--- src/rtl/mac_accum.sv ---
// ---------------------------------------------------------------------------
// mac_accum
//
// Dot-product accumulator stage that feeds the ReLU activation stage.
// One operation computes a single neuron output:
//
//   data_out = sat16( round( (bias << FRAC_BITS) + sum(data[i] * weight[i]) ) )
//
// for VEC_LEN element pairs, all in signed Q8.8. Products are kept at full
// Q16.16 precision in a wide accumulator. The result is rounded half toward
// +inf back to Q8.8 and saturated to 16 bits only at the output. The result
// appears with a single-cycle valid pulse.
//
// Parameters
//   VEC_LEN    number of products per output (1..255)
//   ACC_WIDTH  accumulator width, >= 32 + ceil(log2(VEC_LEN+1))
//   FRAC_BITS  fractional bits of the Q format (products carry 2*FRAC_BITS)
//
// Ports
//   clk        clock, all state updates on the rising edge
//   rst        synchronous active-high reset
//   start      one-cycle pulse beginning an operation (honoured only in IDLE)
//   bias_in    signed Q8.8 bias, sampled on the accepted start cycle
//   valid_in   data_in/weight_in carry one element this cycle
//   data_in    signed Q8.8 activation
//   weight_in  signed Q8.8 weight
//   data_out   signed Q8.8 result, held between results
//   valid_out  one-cycle pulse marking data_out as new
//   busy       high whenever the stage is not IDLE
// ---------------------------------------------------------------------------
module mac_accum #(
  parameter int VEC_LEN   = 9,
  parameter int ACC_WIDTH = 40,
  parameter int FRAC_BITS = 8
) (
  input  logic        clk,
  input  logic        rst,
  input  logic        start,
  input  logic [15:0] bias_in,
  input  logic        valid_in,
  input  logic [15:0] data_in,
  input  logic [15:0] weight_in,
  output logic [15:0] data_out,
  output logic        valid_out,
  output logic        busy
);

  // The element counter must reach VEC_LEN-1, and VEC_LEN is at most 255.
  localparam int CntW = 8;
  localparam logic [CntW-1:0] LastIdx = CntW'(VEC_LEN - 1);

  // Adding half an output LSB before the arithmetic shift turns the floor
  // of the shift into round-half-toward-plus-infinity.
  localparam logic [ACC_WIDTH-1:0] RoundConst =
    {{(ACC_WIDTH-1){1'b0}}, 1'b1} << (FRAC_BITS - 1);

  // Saturation limits of the 16-bit output, in accumulator width.
  localparam logic signed [ACC_WIDTH-1:0] MaxOut = ACC_WIDTH'(32767);
  localparam logic signed [ACC_WIDTH-1:0] MinOut = ACC_WIDTH'(-32768);

  typedef enum logic [1:0] {
    IDLE   = 2'd0,
    ACCUM  = 2'd1,
    OUTPUT = 2'd2
  } state_e;

  state_e                        state_q,    state_d;
  logic signed [ACC_WIDTH-1:0]   acc_q,      acc_d;
  logic        [CntW-1:0]        cnt_q,      cnt_d;
  logic        [15:0]            data_out_q, data_out_d;
  logic                          valid_out_q, valid_out_d;

  logic signed [31:0]            prod;
  logic signed [ACC_WIDTH-1:0]   prod_ext;
  logic signed [ACC_WIDTH-1:0]   bias_ext;
  logic signed [ACC_WIDTH-1:0]   rounded;
  logic        [15:0]            clamped;

  // Full-precision Q16.16 product. Both operands are signed, so the 32-bit
  // result is exact, including -32768 * -32768.
  always_comb begin
    prod     = $signed(data_in) * $signed(weight_in);
    prod_ext = {{(ACC_WIDTH-32){prod[31]}}, prod};
  end

  // The bias is aligned to the product's binary point (Q8.8 -> Q16.16).
  always_comb begin
    bias_ext = {{(ACC_WIDTH-16-FRAC_BITS){bias_in[15]}}, bias_in,
                {FRAC_BITS{1'b0}}};
  end

  // Round back to Q8.8, then clamp into the signed 16-bit range. The
  // accumulator is wide enough that the rounding add cannot wrap.
  always_comb begin
    rounded = $signed(acc_q + RoundConst) >>> FRAC_BITS;
    if (rounded > MaxOut) begin
      clamped = 16'h7FFF;
    end else if (rounded < MinOut) begin
      clamped = 16'h8000;
    end else begin
      clamped = rounded[15:0];
    end
  end

  // Next-state logic. Element inputs are only looked at in ACCUM and start
  // only in IDLE, so stray pulses elsewhere fall through to the defaults.
  always_comb begin
    state_d     = state_q;
    acc_d       = acc_q;
    cnt_d       = cnt_q;
    data_out_d  = data_out_q;
    valid_out_d = 1'b0;

    unique case (state_q)
      IDLE: begin
        if (start) begin
          acc_d   = bias_ext;
          cnt_d   = '0;
          state_d = ACCUM;
        end
      end

      ACCUM: begin
        if (valid_in) begin
          acc_d = acc_q + prod_ext;
          cnt_d = cnt_q + CntW'(1);
          if (cnt_q == LastIdx) begin
            state_d = OUTPUT;
          end
        end
      end

      OUTPUT: begin
        data_out_d  = clamped;
        valid_out_d = 1'b1;
        state_d     = IDLE;
      end

      default: begin
        state_d = IDLE;
      end
    endcase
  end

  // State register. The reset discards any partial operation without a
  // valid pulse.
  always_ff @(posedge clk) begin
    if (rst) begin
      state_q     <= IDLE;
      acc_q       <= '0;
      cnt_q       <= '0;
      data_out_q  <= '0;
      valid_out_q <= 1'b0;
    end else begin
      state_q     <= state_d;
      acc_q       <= acc_d;
      cnt_q       <= cnt_d;
      data_out_q  <= data_out_d;
      valid_out_q <= valid_out_d;
    end
  end

  assign data_out  = data_out_q;
  assign valid_out = valid_out_q;
  assign busy      = (state_q != IDLE);

endmodule

--- config.mk ---
export PLATFORM = ihp-sg13g2
export DESIGN_NAME = mac_accum
export DESIGN_NICKNAME = d
export VERILOG_FILES = /design/src/rtl/mac_accum.sv
export SDC_FILE = /design/constraint.sdc
export NUM_CORES = 1
export LEC_CHECK = 0
export BUFFER_PORTS_ARGS = -buffer_cell sg13g2_buf_2
export CAP_MARGIN = 20
export CORE_AREA = 24 24 293 296
export DETAILED_ROUTE_END_ITERATION = 10
export DIE_AREA = 0 0 317 320
export GPL_TIMING_DRIVEN = 0
export MAX_ROUTING_LAYER = Metal4
export PLACE_DENSITY = 0.76
export SYNTH_ARGS = -nofsm -noshare
export SYNTH_HDL_FRONTEND = slang
export SYNTH_SLANG_ARGS = --single-unit
--- constraint.sdc ---
create_clock -name clk -period 7.14 [get_ports clk]
set_input_delay 1.428 -clock clk [delete_from_list [all_inputs] [get_ports clk]]
set_output_delay 1.428 -clock clk [all_outputs]
set_load 0.01 [all_outputs]
==> metrics.md, run 1 <==
| Metric | Value |
|---|---|
| Cell Pwr Density | between 200 and 250 mW/mm^2 |
| Routability congestion estimate | around 0.63 |
| Die extent in x | about 320 um |
| Starting density of the core | 54.55% |
| Hpwl dp | slightly below 90000 um |
| Startpoint of the worst setup timing path | weight_in[2] |
| Routed Antenna Nets | 0 |
| Average cell area after synthesis | between 10 and 15 um^2 |
| Port Buf Inserts | 38 |
| Pins over their fanout limit | 1 |
| Total wirelength of the detailed-routed design | ~100000 um |
| Share of Yosys cell area claimed by the top area cell type | roughly 18% |
| Wire length of the first global-routing pass | 160600 um |
| Endpoint of the lowest-slack register-to-register path | acc_q[38]$_SDFFE_PP0P_ |
| Post-Synthesis Cells | approximately 3600 |
| Maximum clock frequency | between 100 and 150 MHz |
| Number of synthesized register bits | 67 |
| Startpoint type of the worst setup path | input port |
| Run status | finished with violations |
| Critical path type | input port to flip-flop |
| GRT Overall Usage | a little under a fifth |
| Share of post-route cells with drive strength above 1 | between 5 and 6% |
| Post-Place Worst Slack | -0.1137 ns |
| Insertion delay of the later-clocked pin in the worst-skew pair | about 0.30 ns |
| Depth of the worst register-to-register path | 35 |
| Antenna diodes | 0 |
| Area added between synthesis and finish | 8.059% |
| Min-Delay Path Class | flip-flop to flip-flop |
| Fin. Hold Viols | 0 |
| Clock tree sinks | 67 |
| Cell type contributing the most total cell area after synthesis | sg13g2_xnor2_1 |
| Relative slew slack | about three quarters |
| Largest net degree at the start of global routing | 17 |
| List of most frequent post-synthesis cells | 495 x sg13g2_nand2_1, 479 x sg13g2_xnor2_1, 364 x sg13g2_o21ai_1 |
| Final max-slew violation count | 0 |
| Final Cycle Share | 94.65% |
| Buffer cell driving the clock tree root | sg13g2_buf_8 |
| Core region area | between 0.07 and 0.08 mm^2 |
| Worst IR Drop VDD | 21.77 mV |
| DRC viols | 0 |
| Iter 0 DRT Violations | about 2300 |
| Start of the worst register-to-register path | acc_q[1]$_SDFFE_PP0P_ |
| Via-to-Cell Ratio | 6.544 |
| Crit end category | flip-flop |
| Placement Rows | between 70 and 80 |
| Largest clock skew in the final design | between 0.004 and 0.005 ns |
| H-tree levels | 4 |
| Number of optimization iterations in the first detailed-route pass | 5 |
| Via count of the first global-routing pass | 24184 |
| Worst path top cell family by delay | compound AO/OA/AOI/OAI gates |
| Number of standard cells in the final layout excluding fillers | between 3000 and 4000 |
| Critical Path End | acc_q[38]$_SDFFE_PP0P_ |
| Violated checks | max-fanout violations |
| Number of library cell types mapped by synthesis | 35 |
| Total number of vias | 26013 |
| Remaining global-route overflow | 0 |
| Tightest Pin Transition | between 0.5 and 0.6 ns |
| Clock edge transition at the registers on the reported setup and hold paths | roughly 0.030 ns |
| Number of top-level pins | 70 |
| Crit path buffers/inverters | 12 |
| Final setup violation count | 0 |
| Post-synth design cell area | 0.03935 mm^2 |
| Slowest stage cell, crit path | sg13g2_xnor2_1 |
| Crit path depth | 42 |
| Net count reported at finish | approximately 4000 |
| Min cycle time layout | a little under 7 ns |
| TritonCTS clock tree | built |
| Hold buffer count at cts | 0 |
| Arrival time at the worst endpoint | between 6 and 7 ns |
| Setup ws final | between 0.3 and 0.4 ns |
| Critical path required time | between 7 and 8 ns |
| Fraction of the yosys area taken by sequential cells | roughly 8.3% |
| Worst setup slack for register-to-register paths | about 2.1 ns |
| Standby leakage power | approximately 2000 nW |
| Die Outline Area | 0.1014 mm^2 |
| Total clock buffers created by CTS | 17 |
| Critical Path Fanout Max | 8 |
| Maximum count of clock buffers along a single path | 2 |
| Total number of yosys warnings | 1 |
| Detail-routed net length per standard cell | roughly 26 um |
| Post-placement cell count | just under 4000 |
| Tapcells inserted | 0 |
| Initial antenna violation count | 0 |
| Most used DFF post-synth | sg13g2_dfrbpq_1 |
| Most frequent cell after synthesis | sg13g2_nand2_1 |
| Max-capacitance violation count | 0 |
| Fin util | a little under 60% |
| Final sum of negative setup slack | 0 ns |
| Dominant cells by area after synthesis | sg13g2_xnor2_1 18%, sg13g2_nand2_1 9.1%, sg13g2_o21ai_1 8.4%, sg13g2_dfrbpq_1 8.3%, sg13g2_a21oi_1 6.3% |
| Delay contributed by the slowest stage of the critical path | between 0.2 and 0.25 ns |
| Die Y-Extent | 320 um |
what timing repair did:
item,CTS,global route
setup buffers,0,14
gates resized for setup,0,7
setup endpoints to repair,0,5
cell usage in the layout (no fill, tap or decap):
master / instances
sg13g2_nand2_1: 494
sg13g2_xnor2_1: 479
sg13g2_buf_1: 473
sg13g2_o21ai_1: 364
sg13g2_nor2_1: 284
sg13g2_a21oi_1: 274
sg13g2_xor2_1: 149
sg13g2_inv_1: 123
sg13g2_nand2b_1: 121
sg13g2_buf_2: 113
sg13g2_a22oi_1: 102
sg13g2_nand3_1: 94
sg13g2_a21o_1: 92
sg13g2_and2_1: 90
sg13g2_or2_1: 79
sg13g2_a221oi_1: 79
sg13g2_nor2b_1: 71
sg13g2_nand4_1: 69
sg13g2_dfrbpq_1: 67
sg13g2_tiehi: 67
sg13g2_nor3_1: 56
sg13g2_buf_8: 44
sg13g2_buf_4: 41
sg13g2_mux2_1: 34
sg13g2_or3_1: 28
sg13g2_nand3b_1: 16
sg13g2_buf_16: 16
sg13g2_and4_1: 13
sg13g2_and3_1: 13
sg13g2_nor4_1: 12
sg13g2_nand2_2: 6
sg13g2_nor2_2: 3
sg13g2_nor4_2: 3
sg13g2_or4_1: 2
sg13g2_and3_2: 2
sg13g2_a21oi_2: 2
metal layers:
| metal | global-route usage [%] | wire length (um) | vias up |
|---|---|---|---|
| Metal5 | - | 0 | - |
| Metal2 | 32.57 | 48780 | 11906 |
| Metal3 | 20.16 | 44590 | 1371 |
| Metal4 | 1.191 | 11480 | 0 |
| Metal1 | - | - | 12736 |
per-stage QoR:
step / total power, mW / cell area (um^2) / hold slack, ns
after floorplan: 6.587 / 39830 / 0.3005
after global placement: 7.874 / 40180 / 0.2959
after detailed placement: 8.060 / 41540 / 0.2893
after CTS: 8.593 / 42360 / 0.2977
after global routing: 9.648 / 42520 / 0.3270
final: 8.870 / 42520 / 0.2978
how the worst min path moves through the flow:
stage / from / to / slack [ns] / depth (start not counted)
finish: data_out[11]$_SDFFE_PP0P_ / data_out[11]$_SDFFE_PP0P_ / 0.30 / 2
global route: data_out[11]$_SDFFE_PP0P_ / data_out[11]$_SDFFE_PP0P_ / 0.33 / 2
CTS: data_out[11]$_SDFFE_PP0P_ / data_out[11]$_SDFFE_PP0P_ / 0.30 / 2
detailed placement: data_out[11]$_SDFFE_PP0P_ / data_out[11]$_SDFFE_PP0P_ / 0.29 / 2
global placement: data_out[4]$_SDFFE_PP0P_ / data_out[4]$_SDFFE_PP0P_ / 0.30 / 2
floorplan: cnt_q[1]$_SDFFE_PP0P_ / cnt_q[1]$_SDFFE_PP0P_ / 0.30 / 2
cell families after synthesis:
logic type	share of synthesized area [%]
flops	8.341
other cells	0.01844
xor+xnor	23.17
simple gates	31.21
buf+inv	12.22
compound gates	23.48
mux	1.568
sequential cells by signal, summed over array words and instances (netlist names):
signal,cells
acc_q,40
data_out,16
cnt_q,8
state_q,2
valid_out,1
worst register-to-register path: cells and delay by family (launching register included):
kind | cells | stage delay [ns]
compound gates | 20 | 2.76
simple gates | 7 | 0.79
buf+inv | 5 | 0.61
mux | 2 | 0.40
xor+xnor | 1 | 0.18
flops | 1 | 0.17
power breakdown:
group / internal, mW / switching (mW)
Sequential: 0.617 / 0.0129
Clock: 0.340 / 0.145
Combinational: 3.26 / 4.50
Total: 4.21 / 4.65
area by class of cell:
cell class,count,area (um^2)
inverter,110,598.8
fill,4399,29620
clock buffer,17,749.3
multi-input combinational,3031,31270
tie,67,486.3
buffer,430,4209
timing repair buffer,240,1858
sequential,67,3282
clock inverter,13,70.76
Power figures use the tool's default switching activity.
==> run 2, diff against run 1 <==
Settings changed: PLACE_DENSITY 0.76 to 0.79.
Clock period 7.14 ns to 5.8 ns, I/O delays scaled along.
==> metrics.md, run 2 (same netlist as run 1, synthesis figures left out) <==
| Metric | Value |
|---|---|
| Post-placement cell count | 3931 (unchanged) |
| Initial antenna violation count | 0 (unchanged) |
| Wire length of the first global-routing pass | 161200 um (+0.39%) |
| Tightest Pin Transition | 0.3959 ns (-0.1947 ns) |
| Min-Delay Path Class | flip-flop to flip-flop |
| Worst path top cell family by delay | buffers and inverters |
| H-tree levels | 4 (unchanged) |
| Final max-slew violation count | 0 (unchanged) |
| Run status | finished with violations |
| Detail-routed net length per standard cell | 26.81 um (+1.6%) |
| Pins over their fanout limit | 1 (unchanged) |
| Area added between synthesis and finish | 19.22% |
| Starting density of the core | 54.55% (unchanged) |
| Most common cell after layout, fill and taps aside | sg13g2_buf_1 |
| Largest register FFs | 40 (unchanged) |
| Final Instance Area | 0.04691 mm^2 (+10%) |
| Clock tree sinks | 67 (unchanged) |
| Crit path buffers/inverters | 20 (+8) |
| Iter 0 DRT Violations | 2788 (+20%) |
| Violated checks | max-fanout violations, negative setup slack |
| Relative slew slack | 84.21% (+7.8 points) |
| Number of top-level pins | 70 (unchanged) |
| Start of the worst register-to-register path | acc_q[2]$_SDFFE_PP0P_ |
| Maximum clock frequency | between 150 and 200 MHz |
| Tapcells inserted | 0 (unchanged) |
| Antenna diodes | 0 (unchanged) |
| TritonCTS clock tree | built |
| Clock edge transition at the registers on the reported setup and hold paths | 0.03 ns (about the same) |
| Die extent in x | 317 um (unchanged) |
| Routed Antenna Nets | 0 (unchanged) |
| Net count reported at finish | 4342 (+8.1%) |
| Hold Path Origin | data_out[2]$_SDFFE_PP0P_ |
| Total clock buffers created by CTS | 17 (unchanged) |
| Via-to-Cell Ratio | 6.561 (+0.27%) |
| Most frequent CP cell | sg13g2_buf_1 |
| Share of post-route cells with drive strength above 1 | 10.14% (+4.4 points) |
| Startpoint of the worst setup timing path | weight_in[15] |
| Final setup violation count | 4 (+4) |
| Min cycle time layout | about 6 ns |
| Routability congestion estimate | 0.6236 (-0.46%) |
| Insertion delay of the later-clocked pin in the worst-skew pair | 0.31 ns (about the same) |
| Largest net degree at the start of global routing | 17 (unchanged) |
| Slowest stage cell, crit path | sg13g2_a221oi_1 |
| Die Y-Extent | 320 um (unchanged) |
| Fin util | 65.03% (+6.1 points) |
| Largest register by flop count | acc_q |
| GRT Overall Usage | 18.21% (+0.059 points) |
| Placement Rows | 71 (unchanged) |
| Die Outline Area | 0.1014 mm^2 (unchanged) |
| Critical path type | input port to flip-flop |
| Area occupied by multi-input gates | 0.03155 mm^2 (+0.91%) |
| Critical path required time | 5.99 ns (-1.32 ns) |
| Delay contributed by the slowest stage of the critical path | 0.28 ns (+0.04 ns) |
| Maximum count of clock buffers along a single path | 2 (unchanged) |
| Area after DPL | 0.04154 mm^2 (unchanged) |
| Buffer cell driving the clock tree root | sg13g2_buf_8 |
| Setup ws final | -0.1314 ns (-0.5134 ns) |
| Layout fillers | 3874 (-12%) |
| Remaining global-route overflow | 0 (unchanged) |
| Arrival time at the worst endpoint | 6.12 ns (-0.80 ns) |
| Port Buf Inserts | 38 (unchanged) |
| Crit end category | flip-flop |
| Highest-count cells in the layout ignoring fill and taps | 658 x sg13g2_buf_1, 480 x sg13g2_nand2_1, 479 x sg13g2_xnor2_1 |
| Total number of vias | 28221 (+8.5%) |
| Critical Path Fanout Max | 8 (unchanged) |
| Unrepaired setup endpoints after global routing | yes |
| Via count of the first global-routing pass | 24162 (-0.091%) |
| Number of standard cells in the final layout excluding fillers | 4301 (+8.2%) |
| Largest clock skew in the final design | 0.01860 ns (+0.01362 ns) |
| Hpwl dp | 88700 um (-0.51%) |
| Max-capacitance violation count | 0 (unchanged) |
| Fin. Hold Viols | 0 (unchanged) |
| Hold buffer count at cts | 0 (unchanged) |
| Post-Place Worst Slack | -1.091 ns (-0.9771 ns) |
| Core region area | 0.07214 mm^2 (unchanged) |
| Total wirelength of the detailed-routed design | 115300 um (+10%) |
| Reg area | 0.003282 mm^2 (unchanged) |
| Startpoint type of the worst setup path | input port |
| DRC viols | 0 (unchanged) |
| Final Cycle Share | 102.3% |
| Number of optimization iterations in the first detailed-route pass | 5 (unchanged) |
==> run 2: cell count changes in the layout (fill, tap and decap cells not counted), sizes merged <==
cell | before | now
buf | 687 | 1013
==> run 2: layout make-up <==
type,count,share of cell area (%)
clock buffer,17,1.597
tie,67,1.036
multi-input combinational,3031,67.26
buffer,419,9.514
inverter,110,1.280
timing repair buffer,577,12.17
clock inverter,13,0.1508
sequential,67,6.996
==> run 2: final timing paths <==
kind	end	slack, ns	depth (start not counted)
min	data_out[2]$_SDFFE_PP0P_	0.30	2
max reg2reg	acc_q[26]$_SDFFE_PP0P_	0.77	46
min reg2reg	data_out[2]$_SDFFE_PP0P_	0.30	2
max	acc_q[26]$_SDFFE_PP0P_	-0.13	44
==> run 2: metrics by stage <==
step	hold slack (ns)	setup TNS, ns
after detailed placement	0.2927	-9.033
after floorplan	0.3005	0
final	0.2991	-0.3058
after global placement	0.2947	-1.151
after global routing	0.3148	-3.863
after CTS	0.3012	-0.001734
==> run 2: timing repair <==
item	in CTS	in global routing
setup buffers	92	272
setup endpoints to repair	11	10
pin swaps	61	214
gates resized for setup	93	262
cloned	0	0
==> run 2: layer usage <==
layer	part of all wire, %	global-route usage (%)	wire, um
Metal4	16	1.987	18090
Metal5	0	-	0
Metal3	40	19.61	45890
Metal2	45	32.65	51310
==> run 2: worst reg2reg max path: cells and delay by family (launching register included) <==
| kind | cells | stage delay, ns |
|---|---|---|
| simple gates | 10 | 0.97 |
| compound gates | 14 | 1.70 |
| xor+xnor | 1 | 0.12 |
| buf+inv | 21 | 1.97 |
| flops | 1 | 0.18 |
Power of run 2 is left out: the tool's default activity adds up to more than one toggle a clock period on the data nets, which glitch-free logic cannot reach.
==> run 3, diff against run 2 <==
Settings changed: REMOVE_ABC_BUFFERS from default to 1.
==> metrics.md, run 3 (same netlist as run 1, synthesis figures left out) <==
| Metric | Value |
|---|---|
| Startpoint of the worst setup timing path | data_in[10] |
| Pins over their fanout limit | 1 (unchanged) |
| GR Util Metal3 | 18.60% (-1.0 points) |
| Final max-slew violation count | 0 (unchanged) |
| Post-placement cell count | 3658 (-6.9%) |
| Relative slew slack | 78.81% (-5.4 points) |
| Crit path buffers/inverters | 8 (-60%) |
| Number of top-level pins | 70 (unchanged) |
| Die extent in x | 317 um (unchanged) |
| Total number of vias | 25348 (-10%) |
| Largest clock skew in the final design | 0.004443 ns (-0.01416 ns) |
| Final sum of negative setup slack | 0 ns (+0.3058 ns) |
| Standby leakage power | about 2100 nW |
| Final Cycle Share | 98.22% (-4.0 points) |
| Insertion delay of the later-clocked pin in the worst-skew pair | 0.30 ns (about the same) |
| Iter 0 DRT Violations | 1920 (-31%) |
| Via count of the first global-routing pass | 22662 (-6.2%) |
| Worst IR Drop VDD | ~28 mV |
| Net count reported at finish | 3860 (-11%) |
| Share of post-route cells with drive strength above 1 | 6.913% (-3.2 points) |
| H-tree levels | 4 (unchanged) |
| Busiest metal layer after global routing | Metal2 |
| Remaining global-route overflow | 0 (unchanged) |
| Largest net degree at the start of global routing | 17 (unchanged) |
| Delay contributed by the slowest stage of the critical path | 0.24 ns (-0.04 ns) |
| Number of optimization iterations in the first detailed-route pass | 5 (unchanged) |
| Startpoint type of the worst setup path | input port |
| Die Outline Area | 0.1014 mm^2 (unchanged) |
| Tightest Pin Transition | 0.5313 ns (+0.1353 ns) |
| Clock tree sinks | 67 (unchanged) |
| GRT Overall Usage | 16.18% (-2.0 points) |
| TritonCTS clock tree | built |
| Critical Path Fanout Max | 7 (-1) |
| Die Y-Extent | 320 um (unchanged) |
| Largest register FFs | 40 (unchanged) |
| Routability congestion estimate | 0.6419 (+2.9%) |
| DRC viols | 0 (unchanged) |
| Hold Path Origin | data_out[12]$_SDFFE_PP0P_ |
| Antenna diodes | 0 (unchanged) |
| Metal4 usage | 0.7124% (-1.3 points) |
| Initial antenna violation count | 0 (unchanged) |
| Metal2 demand-to-capacity share in global routing | 28.59% (-4.1 points) |
| Slowest stage cell, crit path | sg13g2_buf_1 |
| Cell Pwr Density | around 260 mW/mm^2 |
| Min-Delay Path Class | flip-flop to flip-flop |
| Arrival time at the worst endpoint | 5.88 ns (-0.24 ns) |
| Layout fillers | 4198 (+8.4%) |
| Total clock buffers created by CTS | 17 (unchanged) |
| Number of standard cells in the final layout excluding fillers | 3819 (-11%) |
| Run status | finished with violations |
| Fin. Hold Viols | 0 (unchanged) |
| Routed Antenna Nets | 0 (unchanged) |
| Starting density of the core | 54.55% (unchanged) |
| Total wirelength of the detailed-routed design | 97520 um (-15%) |
| Highest-count cells in the layout ignoring fill and taps | 482 x sg13g2_nand2_1, 479 x sg13g2_xnor2_1, 364 x sg13g2_o21ai_1 |
| Crit end category | flip-flop |
| Min cycle time layout | 5.697 ns (-0.2348 ns) |
| Most frequent CP cell | sg13g2_o21ai_1 |
| Most common cell after layout, fill and taps aside | sg13g2_nand2_1 |
| Violated checks | max-fanout violations |
| Tapcells inserted | 0 (unchanged) |
| Hpwl dp | 77420 um (-13%) |
| Placement Rows | 71 (unchanged) |
| Via-to-Cell Ratio | 6.637 (+1.2%) |
| Buffer cell driving the clock tree root | sg13g2_buf_8 |
| Critical path type | input port to flip-flop |
| Clock edge transition at the registers on the reported setup and hold paths | 0.03 ns (about the same) |
| Start of the worst register-to-register path | acc_q[11]$_SDFFE_PP0P_ |
| Critical path required time | 5.98 ns (about the same) |
| Wire length of the first global-routing pass | 146200 um (-9.3%) |
| Maximum count of clock buffers along a single path | 2 (unchanged) |
| Detail-routed net length per standard cell | 25.53 um (-4.7%) |
| Worst path top cell family by delay | compound AO/OA/AOI/OAI gates |
| Core region area | 0.07214 mm^2 (unchanged) |
| Max-capacitance violation count | 0 (unchanged) |
| Largest register by flop count | acc_q |
| Port Buf Inserts | 69 (+82%) |
| Final setup violation count | 0 (-4) |
| Maximum clock frequency | 175.5 MHz (+4.1%) |
| Area added between synthesis and finish | 4.896% |
==> run 3: changes by cell type in the layout (fill, tap and decap cells not counted), moves of 5 or more <==
cell and change:
sg13g2_nor2_1 +5, sg13g2_buf_4 -37, sg13g2_a21oi_2 -10, sg13g2_nor2_2 -5, sg13g2_a21oi_1 +10, sg13g2_buf_16 -13, sg13g2_buf_2 -22, sg13g2_buf_1 -336
sg13g2_buf_8 -74
==> run 3: cell type report <==
cell class,instances,area [um^2],area share (%)
inverters,110,600.6,1.455
flip-flops and latches,67,3282,7.951
clock buffers,17,749.3,1.815
clock inverters,13,70.76,0.1714
tie cells,67,486.3,1.178
repair buffers,514,4661,11.29
multi-input cells,3031,31430,76.14
==> run 3: path summary, 6_finish.rpt <==
| kind | endpoint | slack (ns) | cells after the start |
|---|---|---|---|
| setup / recovery | acc_q[39]$_SDFFE_PP0P_ | 0.10 | 37 |
| hold / removal | data_out[12]$_SDFFE_PP0P_ | 0.31 | 2 |
| setup reg to reg | acc_q[39]$_SDFFE_PP0P_ | 1.18 | 35 |
| hold reg to reg | data_out[12]$_SDFFE_PP0P_ | 0.31 | 2 |
==> run 3: what timing repair did <==
action | 4_1_cts | 5_1_grt
hold buffers | 0 | 0
setup buffers | 36 | 113
gates resized for setup | 49 | 174
pin swaps | 28 | 128
endpoints found under the setup margin | 10 | 9
==> run 3: tightest hold or removal path, stage by stage, from the launching register on <==
cell	delay, ns
sg13g2_dfrbpq_1	0.17
sg13g2_inv_1	0.03
sg13g2_a221oi_1	0.06
==> run 3: routing by layer <==
metal   routed length, um  up-vias
Metal2              44830    11446
Metal5                  0        -
Metal1                  -    12419
Metal3              42000     1483
Metal4              10680        0
==> run 3: where the power goes <==
group | switching [mW] | total, mW | internal (mW)
logic | 5.40 | 9.43 | 4.03
clock network | 0.200 | 0.622 | 0.420
registers | 0.0510 | 0.811 | 0.760
==> run 3: stage by stage <==
step	total power, mW	hold WS, ns	setup WS [ns]	util, %	cell area, um^2
3_3_place_gp	8.920	0.2947	-2.208	50.25	36250
5_1_grt	11.69	0.3287	-0.1294	57.22	41280
4_1_cts	10.06	0.3108	0.01290	54.99	39670
2_1_floorplan	7.649	0.2936	0.1883	-	35620
3_5_place_dp	9.179	0.2970	-1.004	53.41	38530
6_report	10.87	0.3055	0.1033	57.22	41280
